===== config.mk =====
export PLATFORM = ihp-sg13g2
export DESIGN_NAME = regbank_n
export DESIGN_NICKNAME = d
export VERILOG_FILES = /design/src/rtl/regbank_n.sv
export SDC_FILE = /design/constraint.sdc
export NUM_CORES = 1
export LEC_CHECK = 0
export BUFFER_PORTS_ARGS = -buffer_cell sg13g2_buf_2
export CORE_ASPECT_RATIO = 1.2
export CORE_UTILIZATION = 55
export CTS_CLUSTER_DIAMETER = 80
export CTS_CLUSTER_SIZE = 6
export DETAILED_ROUTE_END_ITERATION = 8
export PLACE_DENSITY_LB_ADDON = 0.08
export SLEW_MARGIN = 30
export SYNTH_ARGS = -nofsm -noshare
export SYNTH_HDL_FRONTEND = slang
export SYNTH_SLANG_ARGS = --single-unit

===== constraint.sdc =====
create_clock -name Clock -period 1.05 [get_ports Clock]
set_input_delay 0.0525 -clock Clock [delete_from_list [all_inputs] [get_ports Clock]]
set_output_delay 0.0525 -clock Clock [all_outputs]
set_load 0.05 [all_outputs]

===== src/rtl/regbank_n.sv =====
// Parametrised register bank: NREG x WIDTH registers sharing one FunSel operation,
// two combinational read ports and per-register sticky wrap/saturate flags.
module regbank_n #(
  parameter int WIDTH = 8,
  parameter int NREG  = 4,
  parameter int SAT   = 0,
  localparam int SW   = ($clog2(NREG) > 1) ? $clog2(NREG) : 1
) (
  input  logic             Clock,
  input  logic             Reset,
  input  logic [WIDTH-1:0] I,
  input  logic [2:0]       FunSel,
  input  logic [NREG-1:0]  RSel,
  input  logic [SW-1:0]    OutASel,
  input  logic [SW-1:0]    OutBSel,
  output logic [WIDTH-1:0] OutA,
  output logic [WIDTH-1:0] OutB,
  output logic [NREG-1:0]  Wrap
);

  localparam int HALF = WIDTH / 2;
  localparam logic [WIDTH-1:0] ONES = '1;

  logic [WIDTH-1:0] regs_q [NREG];
  logic [WIDTH-1:0] regs_d [NREG];
  logic [NREG-1:0]  wrap_q;
  logic [NREG-1:0]  wrap_d;

  // Each selected register applies the op to its own current value; wrap is sticky until clear.
  always_comb begin
    wrap_d = wrap_q;
    for (int i = 0; i < NREG; i++) begin
      regs_d[i] = regs_q[i];
      if (RSel[i]) begin
        case (FunSel)
          3'd0: begin
            regs_d[i] = '0;
            wrap_d[i] = 1'b0;
          end
          3'd1: regs_d[i] = I;
          3'd2: begin
            if (regs_q[i] == '0) begin
              wrap_d[i] = 1'b1;
              regs_d[i] = (SAT != 0) ? '0 : ONES;
            end else begin
              regs_d[i] = regs_q[i] - WIDTH'(1);
            end
          end
          3'd3: begin
            if (regs_q[i] == ONES) begin
              wrap_d[i] = 1'b1;
              regs_d[i] = (SAT != 0) ? ONES : '0;
            end else begin
              regs_d[i] = regs_q[i] + WIDTH'(1);
            end
          end
          3'd4: regs_d[i][HALF-1:0] = I[HALF-1:0];
          3'd5: regs_d[i][WIDTH-1:HALF] = I[HALF-1:0];
          3'd6: begin
            wrap_d[i] = wrap_q[i] | regs_q[i][WIDTH-1];
            regs_d[i] = {regs_q[i][WIDTH-2:0], 1'b0};
          end
          default: begin
            wrap_d[i] = wrap_q[i] | regs_q[i][0];
            regs_d[i] = {1'b0, regs_q[i][WIDTH-1:1]};
          end
        endcase
      end
    end
  end

  always_ff @(posedge Clock or posedge Reset) begin
    if (Reset) begin
      for (int i = 0; i < NREG; i++) regs_q[i] <= '0;
      wrap_q <= '0;
    end else begin
      for (int i = 0; i < NREG; i++) regs_q[i] <= regs_d[i];
      wrap_q <= wrap_d;
    end
  end

  // Indices with no backing register (non-power-of-2 NREG) read as zero.
  always_comb begin
    OutA = '0;
    OutB = '0;
    for (int i = 0; i < NREG; i++) begin
      if (OutASel == SW'(i)) OutA = regs_q[i];
      if (OutBSel == SW'(i)) OutB = regs_q[i];
    end
  end

  assign Wrap = wrap_q;

endmodule


After elaboration in Yosys (flattened, before gate mapping)
Cells that the tools add are included.
W data, S select, Z words.
- flip-flop bits (word level): 36
- logic and storage cells: 112
- add/subtract/negate cells: 8
- equal/unequal tests: 24
- multiplexer cells: 36
- bitwise logic cells: 11
- reductions and logical operators: 21
- operators by type and width (cell ; number):
    $mux W8 ; 16
    $pmux W4 S7 ; 4
    $pmux W4 S6 ; 4
    $add A8 B1 Y8 const B ; 4
    $eq A8 B8 Y1 const B ; 4
    $logic_not A8 Y1 ; 4
    $sub A8 B1 Y8 const B ; 4
    $pmux W1 S5 ; 4
    $ne A2 B2 Y1 const B ; 8
    $reduce_and A2 Y1 ; 8
    $reduce_and A4 Y1 ; 4
    $eq A3 B3 Y1 const B ; 3
    $eq A2 B2 Y1 const B ; 4
    $mux W1 ; 8
    $or A1 B1 Y1 ; 8
    $eq A3 B2 Y1 const B ; 2
    $eq A2 B1 Y1 const B ; 2
    $logic_not A2 Y1 ; 2
    $eq A3 B1 Y1 const B ; 1
    $logic_not A3 Y1 ; 1
    $not A1 Y1 ; 3
    $reduce_or A3 Y1 ; 1
    $reduce_or A2 Y1 ; 1

Logic depth before layout (Yosys ltp)
Gate-level depths: netlist of run 1.
- word-level depth: 5
- mapped depth: 8
- depth with buffers taken out: 5

Worst setup path before layout of run 1
OpenSTA, ideal clock, no wires.
- path type: flip-flop to flip-flop
- start point: register regs_q[28] (netlist name)
- end point: register wrap_q[0] (netlist: Wrap[0])
- arrival time: 987 ps
- slack: -58 ps
- stages on the path, launching flop included: 7
- buffers on the path: 1
- cells stage by stage: dfrbpq_1 -> buf_16 -> or3_1 -> or4_1 -> o21ai_1 -> nand4_1 -> mux2_1
- cells in the longest elaborated chain, start to end: 3
- elaborated cells between the ends (all ways): 5
- classes of those cells: eq/ne (3); reduce/logical (2)
- ends and longest elaborated chain (item ; line ; RTL):
    start: declaration ; 24 ; logic [WIDTH-1:0] regs_q [NREG];
    $eq A8 B8 Y1 / $logic_not A8 Y1 (equally long branches) ; 50, 42 ;
    $ne A2 B2 Y1 (no line) ; - ;
    $reduce_and A4 Y1 (no line) (*) ; - ;
    end signal: assignment ; 78 ; wrap_q <= wrap_d;
    end: declaration ; 26 ; logic [NREG-1:0] wrap_q;
Mark *: on every way between the ends. The rest lies on a longest branch, timed or not.
A chain may end at the register's enable or synchronous reset.

Worst setup path after layout of run 1
- start point: register regs_q[18] (netlist name)
- end point: register regs_q[23] (netlist name)
- cells in the longest elaborated chain, start to end: 3
- elaborated cells between the ends (all ways): 7
- classes of those cells: add/sub (2); eq/ne (1); mux (3); reduce/logical (1)
- ends and longest elaborated chain (item ; line ; RTL):
    $add A8 B1 Y8, or another cell as far along ; 54 ; regs_d[i] = regs_q[i] + WIDTH'(1);
    $mux W8 (on tied branches) ; 50, 42 ;
    $pmux W4 S7 (*) ; 35 ; case (FunSel)
Marked as above.

==> flow_summary.yaml, run 1 <==
timing:
  fmax_mhz: 895
  period_share_pct: 106
  final_hold_viol_count: 0
  min_period_ps: 1120
  slew_headroom_pct: 90.5
  worstMarginPinSlew_ps: 238
  maxSlewViolCount: 0
  clock_skew_ps: 12.4
  hold_ws_ps: 51.2
  drv_fanout: 0
  timing.final.ws_setup_ps: -67.8
  setup_tns_ps: -311
  rsz0062_at_grt: "yes"
  setup_viol: 7
synth:
  ys.flop_type: "dfrbpq_1"
  yosys.cell_types.count: 36
  syn_area_per_cell_um2: 13.7
  ys_ff_latch: 36
  yosysTopAreaCellShare_pct: 23.0
  synth_most_common_cell: "o21ai_1"
  synth_nets: 580
  syn_area_mm2: 0.00765
  synth_common_cells: "o21ai_1 (63), a21oi_1 (53), dfrbpq_1 (36)"
  yosysWarnings: 1
  syn_inst: 559
  yosysSeqAreaShare_pct: 23.0
  synth.area.top_cells: "dfrbpq_1 (23%), mux4_1 (8.0%), o21ai_1 (7.5%)"
  synth_top_cell_by_area: "dfrbpq_1"
drt:
  post_drt_wl_per_cell_um: 27.9
  drc: 0
  first_pass_iters: 5
  ant_nets: 0
  drt_iter0_drc: 503
  drt-metal2-wl_mm: 9.42
  wl_metal4_mm: 1.63
  metal3_wirelength_mm: 8.72
  drt_wl_total_mm: 19.8
  vias: 4972
  vias_per_cell: 6.99
clocking:
  insertion_delay_ps: 240
  clk_pin_slew_ps: 50
  h-tree-depth: 3
  clockBufferDepth: 2
  cts_tree: "done"
  numClockSinks: 36
  cts_inserted_buffers: 9
  cts-root-buf: "buf_4"
  postCtsHoldBufs: 0
die:
  tap_cells: 0
  ios: 41
  fp.coreArea_mm2: 0.0134
  start_util_pct: 57.3
  die_h_um: 164
  rows: 33
  dieWidth_um: 143
  dieArea_mm2: 0.0234
critical_path:
  critical_path.startpoint_type: "register"
  reg2reg_from: "regs_q[18]"
  startpoint: "regs_q[18]"
  r2r_slack_ps: -70
  cp_cell_sequence: "buf_2 > nor4_2 > nand3_1 > buf_1 > a21oi_2 > nor2_1 > a221oi_1"
  critical_path.top_delay_family: "simple AND/OR/NAND/NOR gates"
  endpoint: "regs_q[23]"
  crit_arrival_ps: 1210
  required_ps: 1150
  cp_slowest_stage_delay_ps: 210
  crit_path_end_kind: "register"
  cp.depth: 7
  worstPathBufferInverterCount: 2
  reg2regPathDepth: 7
  timing.rr.end: "regs_q[23]"
  cp_slowest_cell: "nor4_2"
  crit_type: "register to register"
  cp_max_fo: 3
run:
  cap_viol_max_count: 0
finish:
  nets: 727
  fin_cells: 711
  n_fill_cell: 702
  multi_input_area_mm2: 0.00482
  ff_latch_area_mm2: 0.00180
  diodes: 0
  fin_util_pct: 68.2
  synthToLayoutAreaGrowth_pct: 19.0
  drive_above_1_share_pct: 23.2
  fin_area_mm2: 0.00911
placed_design:
  dp_hpwl_mm: 15.2
  dpl.cell_count: 684
  dpl_cell_area_mm2: 0.00840
  portBuffers: 40
  pre_cts_ws_ps: -74.9
  gp_congestion: 0.565
grt:
  use_metal2_pct: 28.6
  grt_pass1_wl_mm: 30.3
  metal3_usage_pct: 18.0
  grt_max_degree: 9
  grt_use_metal4_pct: 0.118
  antenna_found_initial: 0
  grt_use_total_pct: 11.4
  grt_pass1_vias: 4631
  grt_overflow: 0
  grt-busiest-layer: "Metal2"
min_path:
  hold_path.class: "primary input to register"
pwr:
  ir_worst_vdd_v: 0.0180
  powerDensity_mw_per_mm2: 622
  total_power_mw: 5.66
  p_leak_nw: 321
outcome:
  outcome: "finished, violations left"
  violations: "negative setup slack"
-- power by group --
part           switching [mW]  internal (mW)
registers               0.182           2.20
clock network           0.362          0.358
logic                    1.41           1.15
-- metal layers --
layer	vias to the layer above	share of wire, %
Metal1	2367	-
Metal3	276	44
Metal5	-	0.35
Metal4	13	8.2
Metal2	2316	47
-- tightest hold or removal path: stages --
cell and delay (ps):
buf_2 80, nand4_1 60, o21ai_1 60
-- state kept, by name, summed over array words and instances (netlist names) --
| name | flops |
|---|---|
| regs_q | 32 |
| Wrap | 4 |
-- repair_timing --
action / in CTS / in global routing
pin swaps: 10 / 16
gates resized for setup: 35 / 64
endpoints found under the setup margin: 23 / 42
setup buffers: 6 / 6
-- placed cells by master, fill, tap and decap left out, types with 2 or more instances in the layout --
cell,count
nand3b_1,9
dfrbpq_2,18
buf_1,99
nor2b_1,7
and2_1,9
and4_1,7
nor2_2,4
a22oi_1,19
inv_1,36
o21ai_1,63
nand4_1,10
nand2_2,2
xor2_1,7
nand3_1,32
dfrbpq_1,18
nor2b_2,2
or4_1,5
buf_4,20
buf_8,25
buf_2,77
nand2_1,25
or2_1,8
mux2_1,8
mux4_1,16
nor3_1,16
nor3_2,2
a21oi_1,46
nand2b_1,18
nor4_2,7
xnor2_1,5
a21o_1,20
or3_1,5
nor4_1,7
nor2_1,31
a21oi_2,7
a221oi_1,20
-- cell families after synthesis --
logic type                after synthesis  synth area share, %
DFF                                    36                 23.0
and+or+nand+nor                       207                 26.0
AOI/OAI and AO/OA                     175                 23.6
muxes                                  24                 9.86
buffers and inverters                 105                 15.3
xor gates and xnor gates               12                 2.28
-- area by class of cell --
cell class,instances,share of cell area (%)
inverters,32,1.91
clock inverters,4,0.239
multi-input cells,418,52.9
clock buffers,12,1.67
flip-flops and latches,36,19.7
repair buffers,209,23.6
-- how the worst min path moves through the flow --
stage                     slack (ps)    endpoint  cells after the start     from
after floorplan                  200  regs_q[19]                      2     I[3]
after global placement           280     Wrap[2]                      2  Wrap[2]
after detailed placement         290     Wrap[2]                      2  Wrap[2]
after CTS                         40     Wrap[2]                      3  RSel[2]
after global routing              30     Wrap[2]                      3  RSel[2]
final                             50     Wrap[2]                      3  RSel[2]
(Power assumes the default switching activity.)
==> run 2: changes to the inputs <==
ABC_AREA = 1   (was default)
==> flow_summary.yaml, run 2 <==
timing:
  slew_headroom_pct: 90.5
  rsz0062_at_grt: "yes"
  setup_tns_ps: -603
  maxSlewViolCount: 0
  timing.final.ws_setup_ps: -76.7
  setup_viol: 15
  hold_ws_ps: 36.6
  worstMarginPinSlew_ps: 238
  clock_skew_ps: 7.53
  fmax_mhz: 888
  min_period_ps: 1130
  final_hold_viol_count: 0
  drv_fanout: 0
  period_share_pct: 107
critical_path:
  reg2regPathDepth: 11
  crit_arrival_ps: 1240
  reg2reg_from: "regs_q[8]"
  cp_cell_sequence: "buf_2 > nor2_2 > nand3_1 > buf_2 > nor3_2 > nand2_1 > nand2_1 > nand3_1 > nand2_1 > nor2b_1 > nor2b_1"
  cp_slowest_stage_delay_ps: 200
  timing.rr.end: "regs_q[15]"
  crit_path_end_kind: "register"
  cp_slowest_cell: "dfrbpq_2"
  r2r_slack_ps: -80
  critical_path.startpoint_type: "register"
  cp_max_fo: 5
  crit_type: "register to register"
  path_common_cell: "nand2_1"
  required_ps: 1170
synth:
  syn_area_mm2: 0.00683
  synth_common_cells: "nand2_1 (146), nor2_1 (79), inv_1 (68)"
  syn_area_per_cell_um2: 10.9
  synth_top_cell_by_area: "dfrbpq_1"
  ys_ff_latch: 36
  synth_most_common_cell: "nand2_1"
  yosysSeqAreaShare_pct: 25.8
  yosys.cell_types.count: 29
  yosysTopAreaCellShare_pct: 25.8
  syn_inst: 625
  yosysWarnings: 1
  synth_nets: 646
  synth.area.top_cells: "dfrbpq_1 (26%), nand2_1 (16%), nor2_1 (8.4%)"
  ys.flop_type: "dfrbpq_1"
placed_design:
  dpl_cell_area_mm2: 0.00780
  pre_cts_ws_ps: -95.5
  dp_hpwl_mm: 14.6
  portBuffers: 40
  dpl.cell_count: 750
  gp_congestion: 0.502
die:
  rows: 31
  dieArea_mm2: 0.0215
  dieWidth_um: 137
  die_h_um: 157
  fp.coreArea_mm2: 0.0119
  tap_cells: 0
  start_util_pct: 57.6
  ios: 41
min_path:
  hold_end: "regs_q[20]"
  hold_start: "RSel[1]"
  holdPathStages: 3
  hold_path.class: "primary input to register"
pwr:
  power_frac_comb_pct: 39.2
  swShare_pct: 35.9
  clkPwrFrac_pct: 14.1
  internal_power_mw: 3.23
  power_frac_seq_pct: 46.7
  total_power_mw: 5.03
  p_leak_nw: 252
  powerDensity_mw_per_mm2: 596
  power_switching_mw: 1.81
  ir_worst_vdd_v: 0.0154
clocking:
  clk_pin_slew_ps: 50
  cts_inserted_buffers: 9
  numClockSinks: 36
  cts-root-buf: "buf_4"
  h-tree-depth: 3
  insertion_delay_ps: 240
  cts_tree: "done"
  clockBufferDepth: 2
finish:
  fin_util_pct: 71.2
  synthToLayoutAreaGrowth_pct: 23.6
  regMostFlops: "regs_q"
  nets: 804
  fin_area_mm2: 0.00844
  drive_above_1_share_pct: 20.9
  layout_common_cells: "nand2_1 (133), buf_1 (104), nor2_1 (70), inv_1 (66), buf_2 (63)"
  diodes: 0
  layout_commonest_cell: "nand2_1"
  fin_cells: 785
  largest_reg_flops: 32
grt:
  grt_pass1_wl_mm: 28.6
  grt_max_degree: 9
  grt_overflow: 0
  grt_use_total_pct: 11.9
  antenna_found_initial: 0
  grt_pass1_vias: 4632
drt:
  drt_iter0_drc: 428
  ant_nets: 0
  vias_per_cell: 6.36
  post_drt_wl_per_cell_um: 23.9
  drc: 0
  vias: 4993
  drt_wl_total_mm: 18.8
  first_pass_iters: 5
outcome:
  violations: "negative setup slack"
  outcome: "finished, violations left"
run:
  cap_viol_max_count: 0
run 2: cell types whose count changed in the layout (fill, tap and decap cells not counted), moves of 14 or more:
cell      delta
a22oi_1     +19
inv_1       +30
nand2_1    +108
o21ai_1     -32
nor2_1      +39
a21o_1      -17
mux4_1      -16
buf_2       -14
nand3_1     +17
nand2b_1    -15
run 2: worst max-delay path by stage:
stage                           from         end  slack [ps]  cells past startpoint
final                      regs_q[8]  regs_q[15]         -80                     11
after global placement     FunSel[1]  regs_q[27]         -20                      9
after CTS                  regs_q[8]     Wrap[2]         -50                      9
after detailed placement  regs_q[25]     Wrap[0]        -100                      7
after global routing      regs_q[10]  regs_q[14]        -200                      9
after floorplan           regs_q[24]     Wrap[0]         -40                      9
run 2: logic make-up (layout without fill, tap and decap cells):
group / count (synthesis) / in the layout / share of synthesized area, %
compound gates: 113 / 113 / 16.7
simple gates: 357 / 357 / 43.2
xor+xnor: 3 / 3 / 0.638
flops: 36 / 36 / 25.8
buf+inv: 116 / 276 / 13.6
run 2: area by class of cell:
cell class / instances / area (um2)
clock buffers: 9 / 131
clock inverters: 4 / 21.8
fillers: 664 / 3420
inverters: 72 / 414
multi-input cells: 473 / 4290
flip-flops and latches: 36 / 1790
repair buffers: 191 / 1800
run 2: what timing repair did:
item | in CTS | in global routing
setup endpoints to repair | 21 | 37
setup buffers | 5 | 20
pin swaps | 9 | 26
resized for setup | 31 | 53
hold buffers | 0 | 0
run 2: power by group through the flow:
| stage | clock network, mW | logic [mW] | registers (mW) |
|---|---|---|---|
| 3_5_place_dp | 0 | 1.74 | 2.33 |
| 2_1_floorplan | 0 | 1.31 | 2.27 |
| 3_3_place_gp | 0 | 1.71 | 2.31 |
| 6_report | 0.711 | 1.97 | 2.35 |
| 4_1_cts | 0.721 | 1.82 | 2.33 |
| 5_1_grt | 0.790 | 2.15 | 2.37 |
run 2: critical path: cells and delay by family, from the launching register on:
kind	cells	cell delay, ps
buffers and inverters	2	200
AND/OR/NAND/NOR	9	600
flip-flops	1	200
run 2: metal layers:
layer,routed length [um],track usage (%),up-vias,part of all wire [%]
Metal2,8760,29.0,2278,47
Metal4,1730,1.01,11,9.2
Metal1,-,-,2413,-
Metal5,69,0,-,0.37
Metal3,8200,18.8,291,44
==> run 3: changes to the inputs <==
HOLD_SLACK_MARGIN = 0.03   (was default)
clock period = 1.25 ns   (was 1.05 ns; I/O delays follow)
==> flow_summary.yaml, run 3 (same netlist as run 2, synthesis figures left out) <==
grt:
  grt_max_degree: 9
  grt_pass1_wl_mm: 26.3
  antenna_found_initial: 0
  grt_pass1_vias: 4353
  grt_use_total_pct: 11.0
  grt_overflow: 0
clocking:
  numClockSinks: 36
  clockBufferDepth: 2
  cts_inserted_buffers: 9
  h-tree-depth: 3
  cts-root-buf: "buf_4"
  insertion_delay_ps: 240
  clk_pin_slew_ps: 50
  cts_tree: "done"
timing:
  timing.final.ws_setup_ps: 67.3
  maxSlewViolCount: 0
  period_share_pct: 94.6
  worstMarginPinSlew_ps: 373
  setup_viol: 0
  final_hold_viol_count: 0
  fmax_mhz: 846
  slew_headroom_pct: 85.1
  drv_fanout: 0
  clock_skew_ps: 12.3
  min_period_ps: 1180
critical_path:
  cp_max_fo: 5
  worstPathBufferInverterCount: 0
  required_ps: 1380
  critical_path.top_delay_family: "simple AND/OR/NAND/NOR gates"
  crit_type: "register to register"
  cp_cell_sequence: "nor2_2 > nand3_1 > nor3_2 > nand2_2 > o21ai_1 > nand3_1 > nand2_1"
  cp_slowest_cell: "dfrbpq_1"
  crit_arrival_ps: 1310
  cp_slowest_stage_delay_ps: 220
  cp.depth: 7
  reg2regPathDepth: 7
  crit_path_end_kind: "register"
  path_common_cell: "nand3_1"
  critical_path.startpoint_type: "register"
finish:
  largest_reg_flops: 32
  fin_area_mm2: 0.00744
  nets: 722
  drive_above_1_share_pct: 12.5
  fin_util_pct: 62.7
  ff_latch_area_mm2: 0.00177
  regMostFlops: "regs_q"
  n_fill_cell: 710
  multi_input_area_mm2: 0.00416
  diodes: 0
  fin_cells: 703
  synthToLayoutAreaGrowth_pct: 8.95
  layout_commonest_cell: "nand2_1"
  layout_common_cells: "nand2_1 (145), nor2_1 (79), inv_1 (71), buf_1 (56), nand3_1 (49)"
placed_design:
  dpl_cell_area_mm2: 0.00720
  dp_hpwl_mm: 13.5
  dpl.cell_count: 686
  pre_cts_ws_ps: -11.0
  portBuffers: 40
  gp_congestion: 0.524
die:
  ios: 41
  start_util_pct: 57.6
  dieArea_mm2: 0.0215
  rows: 31
  dieWidth_um: 137
  fp.coreArea_mm2: 0.0119
  tap_cells: 0
  die_h_um: 157
drt:
  drc: 0
  first_pass_iters: 5
  ant_nets: 0
  drt_wl_total_mm: 17.1
  drt_iter0_drc: 434
  vias: 4595
  vias_per_cell: 6.54
  post_drt_wl_per_cell_um: 24.3
outcome:
  outcome: "finished clean"
pwr:
  total_power_mw: 3.92
  ir_worst_vdd_v: 0.00824
  powerDensity_mw_per_mm2: 527
  p_leak_nw: 298
min_path:
  hold_path.class: "primary input to register"
  holdPathStages: 3
run:
  cap_viol_max_count: 0
## run 3: stage by stage
| stage | hold WS (ps) | setup TNS [ps] |
|---|---|---|
| floorplan | 190 | 0 |
| global placement | 280 | 0 |
| detailed placement | 281 | -11.0 |
| CTS | 53.2 | 0 |
| global route | 47.4 | -70.3 |
| finish | 73.8 | 0 |
## run 3: worst reg2reg max path: cells and delay by family, from the launching register on
kind	cells	stage delay (ps)
AOI/OAI and AO/OA	1	130
DFF	1	220
and+or+nand+nor	6	710
## run 3: what timing repair did
item	in CTS	in global routing
setup buffers	0	3
endpoints found under the setup margin	1	12
hold buffers	1	0
gates cloned	0	0
pin swaps	0	8
endpoints found under the hold margin	1	0
gates resized for setup	1	8
## run 3: area by class of cell
class | count | share of cell area, %
clock inverters | 4 | 0.293
repair buffers | 109 | 12.8
flip-flops and latches | 36 | 23.8
clock buffers | 9 | 1.76
multi-input cells | 473 | 55.9
inverters | 72 | 5.39
## run 3: final timing paths
check / slack (ps) / end / from
worst max-delay path: 70 / Wrap[1] / regs_q[16]
worst min register to register: 310 / Wrap[3] / Wrap[3]
worst min-delay path: 70 / regs_q[27] / I[3]
max in group asynchronous: 740 / regs_q[19] / Reset
min in group asynchronous: 190 / regs_q[12] / Reset
worst max register to register: 70 / Wrap[1] / regs_q[16]
## run 3: where the power goes
part	total, mW	internal (mW)	switching, mW
combinational	1.36	0.452	0.907
sequential	1.99	1.80	0.189
clock	0.578	0.274	0.304
## run 3: per-layer routing
layer,track usage (%),vias up,wire length (um)
Metal1,-,2250,-
Metal2,25.1,2095,7470
Metal3,18.5,237,7950
Metal4,1.01,13,1530
Metal5,0,-,106
